[src/rtl/add_sub.sv]
// add_sub: registered two's-complement adder/subtractor for the ALU datapath.
// Every cycle both in1+in2 and in1-in2 are formed from the same operands and,
// when valid_in is high, captured together with their signed-overflow flags.
// Downstream logic picks whichever result it needs; there is no mode select.
module add_sub #(
   parameter int LEN = 9
) (
   input  logic           clk,
   input  logic           reset,
   input  logic           valid_in,
   input  logic [LEN-1:0] in1,
   input  logic [LEN-1:0] in2,
   output logic           valid_out,
   output logic [LEN-1:0] outAdd,
   output logic [LEN-1:0] outSub,
   output logic           overflowA,
   output logic           overflowS
);

   // Constant one used as the carry-in of the subtraction (in1 + ~in2 + 1).
   localparam logic [LEN-1:0] ONE = {{(LEN-1){1'b0}}, 1'b1};

   logic [LEN-1:0] sum;
   logic [LEN-1:0] diff;
   logic [LEN-1:0] in2Inv;
   logic           signA;
   logic           signB;
   logic           ovfAdd;
   logic           ovfSub;

   // Combinational arithmetic feeding the result registers. Both results wrap
   // modulo 2^LEN; the most-negative operand is handled naturally by the
   // invert-and-add-one form of subtraction.
   always_comb begin
      in2Inv = ~in2;
      sum    = in1 + in2;
      diff   = in1 + in2Inv + ONE;
      signA  = in1[LEN-1];
      signB  = in2[LEN-1];
      ovfAdd = (signA == signB) && (sum[LEN-1] != signA);
      ovfSub = (signA != signB) && (diff[LEN-1] != signA);
   end

   // Valid tracks valid_in every cycle, so it falls one cycle after valid_in
   // does; reset clears it so an in-flight result is dropped.
   always_ff @(posedge clk) begin
      if (reset) begin
         valid_out <= 1'b0;
      end else begin
         valid_out <= valid_in;
      end
   end

   // Results and flags load only on valid operands and otherwise hold, which
   // lets downstream logic sample them at leisure after valid_out drops.
   always_ff @(posedge clk) begin
      if (reset) begin
         outAdd    <= '0;
         outSub    <= '0;
         overflowA <= 1'b0;
         overflowS <= 1'b0;
      end else if (valid_in) begin
         outAdd    <= sum;
         outSub    <= diff;
         overflowA <= ovfAdd;
         overflowS <= ovfSub;
      end
   end

endmodule

[config.mk]
export PLATFORM = ihp-sg13g2
export DESIGN_NAME = add_sub
export DESIGN_NICKNAME = d
export VERILOG_FILES = /design/src/rtl/add_sub.sv
export SDC_FILE = /design/constraint.sdc
export NUM_CORES = 1
export LEC_CHECK = 0
export BUFFER_PORTS_ARGS = -buffer_cell sg13g2_buf_2
export CAP_MARGIN = 5
export CORE_MARGIN = 22
export CORE_UTILIZATION = 49
export DETAILED_ROUTE_END_ITERATION = 10
export PLACE_DENSITY = 0.77
export SETUP_SLACK_MARGIN = 0.05
export SLEW_MARGIN = 20
export SYNTH_ARGS = -nofsm -noshare
export SYNTH_HDL_FRONTEND = slang
export SYNTH_SLANG_ARGS = --single-unit
[constraint.sdc]
create_clock -name clk -period 1.23 [get_ports clk]
set_input_delay 0.246 -clock clk [delete_from_list [all_inputs] [get_ports clk]]
set_output_delay 0.246 -clock clk [all_outputs]
set_load 0.005 [all_outputs]
; ---- Word-level counts from Yosys, hierarchy flattened
; Index checks and enable logic that the tools add are counted.
[word_totals]
reg_bits = 21
input_bits = 21
out_inout_bits = 21
word_cells = 15
[op_classes]
add_sub_neg = 3
n_eq_ne = 4
bitwise_logic = 1
reduce_logical = 2
[ops]
columns = op, count
row1 = adder 9 bit, 2
row2 = "adder 9 x 1 -> 9 bit, second input constant", 1
row3 = NOT 9 bit, 1
row4 = != test 1 bit, 3
row5 = logical AND 1 bit, 2
row6 = equality test 1 bit, 1

; ---- Depth between registers and ports, before layout
; Gate-level depths: netlist of run 1.
[depth]
ltp_word = 5
mapped_depth = 8
depth_no_buf = 7

; ---- Worst setup path before layout of run 1
; OpenSTA, ideal clock, no wires.
[synth_path]
kind = input -> register
from = input in2[1]
to = register outAdd[7]
setup_ps = 127
arrival_time_ps = 1179
t_required_ps = 1103
setup_slack_ps = -76
path_stages = 8
path_buffers = 1
cell_sequence = buf_8 -> a22oi_1 -> nor3_1 -> a21o_1 -> a21oi_1 -> a221oi_1 -> mux2_1 -> o21ai_1
[synth_between]
elab_chain_len = 1
[synth_lines]
columns = item, line_no
row1 = from (decl), 12  ; input logic [LEN-1:0] in2,
row2 = adder 9 bit, 36  ; sum = in1 + in2;
row3 = to (signal assigned), 63  ; outAdd <= sum;
row4 = to (decl), 14  ; output logic [LEN-1:0] outAdd,
; No other way between the ends.
; A chain may end at the register's enable or synchronous reset.

; ---- Worst setup path after layout of run 1
[layout_path]
from = input in1[0]
to = register overflowS
[layout_between]
elab_chain_len = 4
[layout_lines]
columns = item, line_no
row1 = from (decl), 11  ; input logic [LEN-1:0] in1,
row2 = adder 9 bit, 37  ; diff = in1 + in2Inv + ONE;
row3 = adder 9 x 1 -> 9 bit, 37
row4 = != test 1 bit, 41  ; ovfSub = (signA != signB) && (diff[LEN-1] != signA);
row5 = logical AND 1 bit, 41
row6 = to (signal assigned), 66  ; overflowS <= ovfSub;
row7 = to (decl), 17  ; output logic overflowS
; No other way between the ends.

==> metrics.txt, run 1 <==
yosys warns 1; synth top area cells dfrbpq_1 36%, nor2_1 8.3%, a21oi_1 6.3%; area delta synth->final 40.3%; placed cell areas 3530 um2; synthesis-stage register bit count 20; DRT iter0 DRCs 82; first-pass GRT wire length 9580 um; min cycle time layout 1180 ps; Distinct cells, synth 28; max-fanout violation count 0; vias in the first global route between 1500 and 2000; Longest Clk Path Bufs 2; final setup fails 0; CTS Buf Count 5; clock latency on the worst-skew pair 180 ps; row count 19; Final Slew Violations 0; Pleak 110 nW; synthesized area 2720 um2; post-synthesis sequential area ratio 0.360; syn avg cell area roughly 13 um2; drt total wl around 6100 um; gp weighted congestion 0.528; count of buffers from port buffering 41; WHS 241 ps; core area 5310 um2; fin util 0.718; status completed; clock-pin slew on the worst setup and hold paths 40 ps; TritonCTS clock tree built; # nets final 338; CP arrival roughly 1300 ps; RSZ-0062 raised after global routing yes; Post-DP HPWL 4810 um; wire length per cell 19.4 um; vias per inst 5.18; root buf cell buf_4; DR pass1 iterations 4; clock sinks 20; Yosys top cell area share 0.360; Crit path required time 1300 ps; Max Freq about 850 MHz; hold buffers post-CTS 0; remaining global-route overflow 0; Post-DRT Antenna Nets 0; VDD IR max approximately 1700 uV; post-synthesis instance total around 200; MaxCap Viol Count 0; H-tree level count 2; actual slew at the worst max-slew pin 242 ps; final instance area 3810 um2; residual DRC count 0; share of cells above drive strength 1 0.213; Hold Path Class input pin to register; Slew HR 0.903; via count between 1500 and 2000; Initial Utilization 0.512; main flop type after synthesis dfrbpq_1; period utilisation layout 0.957; final hold viol count 0; Tap Count 0; initial antenna violation count 0; critical path class input pin to register; Diodes inserted 0; Worst Skew 0 ps; GRT Total Usage 0.0610; die width 118 um; post-synth top area cell dfrbpq_1; IO Pins 42; CP endpoint kind register; Cell Pwr Density 436 nW/um2; die height roughly 120 um; type of origin of the critical path input pin; total power draw 1.66 mW; DIE AREA 14000 um2; largest net degree at the start of global routing 9; Worst Path Max Fanout 4
-- synth_stat cells, types with 2 or more instances --
| cell type | number |
|---|---|
| a21o_1 | 5 |
| a21oi_1 | 19 |
| a221oi_1 | 2 |
| a22oi_1 | 2 |
| and2_1 | 3 |
| and3_1 | 3 |
| buf_1 | 7 |
| dfrbpq_1 | 20 |
| inv_1 | 9 |
| mux2_1 | 3 |
| nand2_1 | 12 |
| nand2b_1 | 5 |
| nand3_1 | 10 |
| nand3b_1 | 2 |
| nand4_1 | 6 |
| nor2_1 | 31 |
| nor2b_1 | 15 |
| nor3_1 | 10 |
| nor4_1 | 3 |
| o21ai_1 | 12 |
| or3_1 | 2 |
| xnor2_1 | 10 |
| xor2_1 | 6 |
-- final timing paths --
path / from / endpoint / slack [ps] / cells after the start
setup / recovery: in1[0] / overflowS$_SDFFE_PP0P_ / 50 / 9
hold / removal: reset / outSub[7]$_SDFFE_PP0P_ / 240 / 2
setup reg to reg: overflowA$_SDFFE_PP0P_ / overflowA$_SDFFE_PP0P_ / 650 / 3
hold reg to reg: outAdd[7]$_SDFFE_PP0P_ / outAdd[7]$_SDFFE_PP0P_ / 300 / 2
-- power breakdown --
group | internal [mW] | switching, mW | total (mW)
sequential | 0.950 | 0.0165 | 0.966
combinational | 0.207 | 0.201 | 0.408
clock | 0.149 | 0.137 | 0.287
total | 1.31 | 0.355 | 1.66
-- per-stage QoR --
step	setup WS [ps]	instances	TNS, ps
2_1_floorplan	20.4	221	0
3_3_place_gp	-107	303	-574
3_5_place_dp	-145	303	-966
4_1_cts	54.1	308	0
5_1_grt	12.6	315	0
6_report	53.4	315	0
-- sequential cells by signal, indices dropped and copies added, names as in the netlist --
register,flops
outAdd,9
outSub,8
overflowA,1
overflowS,1
valid_out,1
-- critical path, stage by stage --
cell and delay, ps:
buf_16 60, nand3b_1 130, nand3_1 90, nand4_1 120, buf_2 120, nand4_1 50, nand3_1 170, a221oi_1 200
nor3_1 70
-- cells by family after synthesis --
kind of cell / synth area share
AOI/OAI and AO/OA: 0.146
xor gates and xnor gates: 0.0854
buffers and inverters: 0.0454
DFF: 0.360
muxes: 0.0200
other: 0.00267
and+or+nand+nor: 0.340
-- what timing repair did --
item / in CTS / in global routing
setup endpoints to repair: 0 / 9
setup buffers: 0 / 7
resized for setup: 0 / 21
-- per-layer routing --
layer / vias up / GRT usage / part of all wire / wire (um)
Metal3: 18 / 0.0946 / 0.43 / 2610
Metal5: - / 0 / 0 / 0
Metal2: 696 / 0.157 / 0.56 / 3440
Metal1: 917 / - / - / -
Metal4: 0 / 0 / 0.012 / 72
-- placed cells by master (no fill, tap or decap), types with 3 or more instances in the layout --
| cell | n |
|---|---|
| o21ai_1 | 12 |
| buf_4 | 7 |
| dfrbpq_1 | 20 |
| xor2_1 | 6 |
| tiehi | 20 |
| buf_2 | 41 |
| nand3_1 | 10 |
| a21oi_1 | 17 |
| inv_1 | 9 |
| nand2b_1 | 5 |
| mux2_1 | 3 |
| nor2_1 | 31 |
| xnor2_1 | 10 |
| buf_8 | 3 |
| and2_1 | 3 |
| nand2_1 | 12 |
| nor3_1 | 6 |
| a21o_1 | 4 |
| nor2b_2 | 5 |
| nand4_1 | 6 |
| buf_1 | 50 |
| nor3_2 | 4 |
| nor2b_1 | 11 |
-- area by class of cell --
| class | instances | area, um2 |
|---|---|---|
| fillers | 288 | 1500 |
| repair buffers | 97 | 880 |
| multi-input cells | 164 | 1690 |
| tie cells | 20 | 145 |
| inverters | 9 | 49.0 |
| flip-flops and latches | 20 | 980 |
| clock buffers | 5 | 72.6 |
Note: power is estimated with default switching activity, not from simulation.
==> run 2: changes to the inputs <==
--- a/config.mk
+++ b/config.mk
@@ -5,12 +5,13 @@
 export SDC_FILE = /design/constraint.sdc
 export NUM_CORES = 1
 export LEC_CHECK = 0
+export ABC_AREA = 0
 export BUFFER_PORTS_ARGS = -buffer_cell sg13g2_buf_2
 export CAP_MARGIN = 5
 export CORE_MARGIN = 22
-export CORE_UTILIZATION = 49
+export CORE_UTILIZATION = 50
 export DETAILED_ROUTE_END_ITERATION = 10
-export PLACE_DENSITY = 0.77
+export PLACE_DENSITY = 0.75
 export SETUP_SLACK_MARGIN = 0.05
 export SLEW_MARGIN = 20
 export SYNTH_ARGS = -nofsm -noshare
==> constraint.sdc (replaced) <==
create_clock -name clk -period 1.1 [get_ports clk]
set_input_delay 0.22 -clock clk [delete_from_list [all_inputs] [get_ports clk]]
set_output_delay 0.22 -clock clk [all_outputs]
set_load 0.005 [all_outputs]
==> run 2 against run 1 <==
Sequential cell count is the same. First-iteration DRC count rose by 27%. Total power up 16%. Global-route usage is 0.21 points higher. Via count is 9.0% higher.
==> metrics.txt, run 2 (same netlist as run 1, synthesis figures left out) <==
status completed; Metal3 WL 2820 um (+8.0%); DR pass1 iterations 4 (unchanged); actual slew at the worst max-slew pin 204 ps (-38.3 ps); final instance area 4160 um2 (+9.1%); Metal2 WL 3780 um (+10%); final hold viol count 0 (unchanged); max incr delay on CP 160 ps (-40 ps); Cell Pwr Density 462 nW/um2 (+6.1%); CTS Buf Count 5 (unchanged); top flop regs outAdd (9), outSub (8); Comb power frac 0.271 (+0.025); initial antenna violation count 0 (unchanged); number of flip-flops in the largest register 9 (unchanged); Crit path required time 1170 ps (-130 ps); min cycle time layout approximately 1100 ps; vias per inst 5.56 (+7.3%); clock-pin slew on the worst setup and hold paths 40 ps (about the same); Max Freq 912 MHz; Sw Ratio 0.216 (+0.00190); area delta synth->final 53.0%; Slowest-stage cell, CP nor3_2; Post-DRT Antenna Nets 0 (unchanged); Post-DP HPWL 4850 um (+0.93%); net switching power 0.415 mW (+17%); TNS Setup 0 ps (unchanged); placed cell areas 3600 um2 (+2.0%); Finished Layout Cells 320 (+1.6%); count of buffers from port buffering 41 (unchanged); R2R cell count 3 (unchanged); routed wl Metal4 362 um (+400%); share of cells above drive strength 1 0.253 (+0.0404); root buf cell buf_4; Power Internal 1.51 mW (+15%); DIE AREA 13900 um2 (-1.3%); DRT iter0 DRCs 104 (+27%); GRT Total Usage 0.0632 (+0.00215); Hold Path Class input pin to register; vias in the first global route 1722 (+1.6%); Diodes inserted 0 (unchanged); RSZ-0062 raised after global routing yes; Storage cell area 980 um2 (unchanged); clock sinks 20 (unchanged); # nets final 343 (+1.5%); core area 5270 um2 (-0.65%); row count 19 (unchanged); largest net degree at the start of global routing 9 (unchanged); Worst Path Max Fanout 5 (+1); Slew HR 0.919 (+0.0153); flop-to-flop setup slack 490 ps (-160 ps); CP arrival 1160 ps (-90 ps); Longest Clk Path Bufs 2 (unchanged); clock share of power 0.167 (-0.006); wire length per cell 21.8 um (+12%); Pleak 103 nW (-7.1%); TritonCTS clock tree built; crit path cell chain buf_8 -> nor2b_2 -> buf_2 -> nor4_2 -> nor3_2 -> nand4_1 -> and4_1 -> a221oi_1 -> nor3_1; die width 118 um (-0.63%); footprint of the multi-input gates 1720 um2 (+2.3%); Tap Count 0 (unchanged); CP endpoint kind register; period utilisation layout 0.996; Largest Register outAdd; clock latency on the worst-skew pair 180 ps (about the same); dpl cells 306 (+0.99%); critical path class input pin to register; gp weighted congestion 0.511 (-3.2%); via count 1778 (+9.0%); Initial Utilization 0.515 (+0.00335); first-pass GRT wire length 9980 um (+4.2%); max-fanout violation count 0 (unchanged); final setup fails 0 (unchanged); Worst Skew 0 ps (unchanged); MaxCap Viol Count 0 (unchanged); remaining global-route overflow 0 (unchanged); Reg power frac 0.561 (-0.021); die height 118 um (-0.63%); H-tree level count 2 (unchanged); type of origin of the critical path input pin; residual DRC count 0 (unchanged); most common cell after layout, fill and taps aside buf_1; commonest non-fill, non-tap cells in the layout 46 x buf_1, 42 x buf_2, 31 x nor2_1; hold buffers post-CTS 0 (unchanged); drt total wl 6970 um (+14%); hold depth 2 (unchanged); Final Slew Violations 0 (unchanged); Fillers 233 (-19%); IO Pins 42 (unchanged); VDD IR max 2570 uV (+55%)
run 2: metrics by stage:
| step | hold WS, ps | power (mW) | utilization | setup slack (ps) |
|---|---|---|---|---|
| final | 182 | 1.92 | 0.788 | 3.98 |
| after detailed placement | 295 | 1.52 | 0.682 | -230 |
| after CTS | 178 | 1.88 | 0.748 | 39.9 |
| after global routing | 183 | 2.01 | 0.788 | -45.6 |
| after floorplan | 285 | 1.33 | - | -82.6 |
| after global placement | 290 | 1.51 | 0.682 | -196 |
run 2: power groups by stage:
stage               Combinational [mW]  Sequential (mW)  Clock [mW]
finish                           0.522             1.08       0.322
CTS                              0.473             1.08       0.329
global placement                 0.417             1.09           0
floorplan                        0.243             1.09           0
global route                     0.570             1.08       0.353
detailed placement               0.425             1.09           0
run 2: area by class of cell:
cell class,instances,area share
multi-input combinational,164,0.414
timing repair buffer,102,0.286
tie,20,0.0349
clock buffer,5,0.0175
sequential,20,0.236
inverter,9,0.0118
run 2: timing repair:
action / 4_1_cts / 5_1_grt
setup buffers: 7 / 4
endpoints found under the setup margin: 10 / 10
pin swaps: 19 / 20
gates resized for setup: 26 / 16
run 2: final timing paths:
kind | from | end
setup / recovery | in1[5] | overflowS$_SDFFE_PP0P_
hold / removal | reset | valid_out$_SDFF_PP0_
setup reg to reg | overflowA$_SDFFE_PP0P_ | overflowA$_SDFFE_PP0P_
hold reg to reg | outAdd[7]$_SDFFE_PP0P_ | outAdd[7]$_SDFFE_PP0P_
run 2: worst max-delay path: cells and delay by family:
kind	cells	cell delay, ps
AO/OA/AOI/OAI	1	140
buffers and inverters	2	140
AND/OR/NAND/NOR	6	650
run 2: routing by layer:
layer,global-route usage,share of wire,vias up
Metal3,0.0988,0.40,58
Metal5,0,0,-
Metal4,0,0.052,0
Metal1,-,-,930
Metal2,0.162,0.54,790
==> run 3: changes to the inputs <==
--- a/config.mk
+++ b/config.mk
@@ -9,9 +9,8 @@
 export BUFFER_PORTS_ARGS = -buffer_cell sg13g2_buf_2
 export CAP_MARGIN = 5
 export CORE_MARGIN = 22
-export CORE_UTILIZATION = 50
+export CORE_UTILIZATION = 40
 export DETAILED_ROUTE_END_ITERATION = 10
-export PLACE_DENSITY = 0.75
 export SETUP_SLACK_MARGIN = 0.05
 export SLEW_MARGIN = 20
 export SYNTH_ARGS = -nofsm -noshare
==> run 3 against run 2 <==
The run now ends with negative setup slack unresolved. Die area grew 15%. Non-clock buffer count grew 13. Clock skew is the same. Cell count grew 4.1%. Critical path type unchanged. Sequential share of layout area shrank 0.64 points. Clock-buffer cell count is the same. Fmax shrank 1.7%. Cell area grew 2.8%. Hold slack gained 9.4 ps. Via count shrank 2.3%. Wire length shrank 3.2%.
==> metrics.txt, run 3 (same netlist as run 1, synthesis figures left out) <==
status finished with violations; failing checks negative setup slack; actual slew at the worst max-slew pin 190 ps (-14.2 ps); # nets final 356 (+3.8%); Power Internal 1.52 mW (+0.65%); core area 6520 um2 (+24%); Longest Clk Path Bufs 2 (unchanged); DR pass1 iterations 4 (unchanged); DRT iter0 DRCs 96 (-7.7%); share of cells above drive strength 1 0.252 (-0.000873); number of flip-flops in the largest register 9 (unchanged); Storage cell area 980 um2 (unchanged); min cycle time layout 1120 ps (+19.0 ps); dpl ws -238 ps (-8.16 ps); most common cell after layout, fill and taps aside buf_1; Largest Register outAdd; Worst Path Max Fanout 4 (-1); type of origin of the critical path input pin; Final Slew Violations 0 (unchanged); RSZ-0062 raised after global routing yes; row count 21 (+2); die height 126 um (+7.4%); GRT Total Usage 0.0587 (-0.00449); final hold viol count 0 (unchanged); clock share of power 0.168 (about the same); count of buffers from port buffering 41 (unchanged); gp weighted congestion 0.520 (+1.8%); hold buffers post-CTS 0 (unchanged); IO Pins 42 (unchanged); crit path cell chain buf_2 -> nor2b_2 -> nor3_2 -> nand4_1 -> buf_2 -> nand4_1 -> nand3_1 -> a221oi_1 -> nor3_1; Comb power frac 0.273 (+0.002); vias in the first global route 1759 (+2.1%); Pleak 169 nW (+65%); Diodes inserted 0 (unchanged); vias per inst 5.22 (-6.1%); remaining global-route overflow 0 (unchanged); final setup fails 1 (+1); wire length per cell 20.3 um (-7.0%); clock latency on the worst-skew pair 190 ps (about the same); Reg power frac 0.559 (-0.002); initial antenna violation count 0 (unchanged); largest net degree at the start of global routing 9 (unchanged); drt total wl 6750 um (-3.2%); Max Freq 897 MHz (-1.7%); net switching power 0.416 mW (+0.33%); die width 126 um (+7.4%); Worst Skew 0 ps (unchanged); H-tree level count 2 (unchanged); footprint of the multi-input gates 1730 um2 (+0.21%); via count 1737 (-2.3%); CP endpoint kind register; first-pass GRT wire length 10300 um (+3.7%); Crit path required time 1170 ps (about the same); clock-pin slew on the worst setup and hold paths 40 ps (about the same); area delta synth->final 57.3%; Fillers 355 (+52%); total power draw 1.93 mW (+0.59%); residual DRC count 0 (unchanged); top flop regs outAdd (9), outSub (8); Tap Count 0 (unchanged); Hold Path Class input pin to register; Slowest-stage cell, CP a221oi_1; period utilisation layout 1.01 (+0.0173); TritonCTS clock tree built; CP arrival 1190 ps (+30 ps); Sw Ratio 0.215 (-0.000550); commonest non-fill, non-tap cells in the layout 58 x buf_1, 42 x buf_2, 31 x nor2_1; critical path class input pin to register; clock sinks 20 (unchanged); worst setup margin -15.0 ps (-19.0 ps); MaxCap Viol Count 0 (unchanged); Post-DRT Antenna Nets 0 (unchanged); DIE AREA 16000 um2 (+15%); Post-DP HPWL 4970 um (+2.4%); root buf cell buf_4; max incr delay on CP 190 ps (+30 ps); CTS Buf Count 5 (unchanged); count of buffer and inverter cells on the critical path 2 (unchanged); Cell Pwr Density 452 nW/um2 (-2.1%); Initial Utilization 0.417 (-0.0982); VDD IR max 3180 uV (+24%); max-fanout violation count 0 (unchanged); delay-heaviest family, CP simple AND/OR/NAND/NOR gates; Slew HR 0.924 (+0.00565)
[run 3: cell count changes in the layout (fill, tap and decap cells not counted), sizes merged]
cell  delta
buf     +13
[run 3: layout make-up]
class,instances,share of cell area
timing repair buffer,115,0.304
inverter,9,0.0119
clock buffer,5,0.0170
multi-input combinational,164,0.404
tie,20,0.0340
sequential,20,0.229
[run 3: what timing repair did]
item	4_1_cts	5_1_grt
resized for setup	24	22
cloned	0	0
pin swaps	18	22
setup endpoints to repair	8	11
setup buffers	21	3
[run 3: final timing paths]
kind	start	to	slack, ps	cells after the start
hold / removal	reset	outAdd[5]$_SDFFE_PP0P_	190	2
setup reg to reg	overflowA$_SDFFE_PP0P_	overflowA$_SDFFE_PP0P_	500	3
setup / recovery	in1[5]	overflowS$_SDFFE_PP0P_	-20	9
hold reg to reg	outSub[7]$_SDFFE_PP0P_	outSub[7]$_SDFFE_PP0P_	300	2
[run 3: layer usage]
metal	wire (um)	share of wire	up-vias	GRT usage
Metal1	-	-	951	-
Metal2	3740	0.55	752	0.159
Metal3	2780	0.41	34	0.0853
Metal4	221	0.033	0	0
Metal5	0	0	-	0
[run 3: power by group through the flow]
| stage | logic (mW) | registers (mW) | clock network (mW) |
|---|---|---|---|
| final | 0.529 | 1.08 | 0.325 |
| after floorplan | 0.243 | 1.09 | 0 |
| after detailed placement | 0.425 | 1.09 | 0 |
| after global placement | 0.419 | 1.09 | 0 |
| after CTS | 0.484 | 1.08 | 0.337 |
| after global routing | 0.579 | 1.08 | 0.368 |
[run 3: metrics by stage]
stage / hold WS (ps) / cell area [um2] / instances / utilization / TNS, ps
floorplan: 285 / 2920 / 221 / - / -233
CTS: 179 / 4060 / 333 / 0.624 / 0
global route: 185 / 4270 / 333 / 0.656 / -232
finish: 191 / 4270 / 333 / 0.656 / -15.0
detailed placement: 295 / 3600 / 307 / 0.552 / -2080
global placement: 291 / 3600 / 307 / 0.552 / -1780
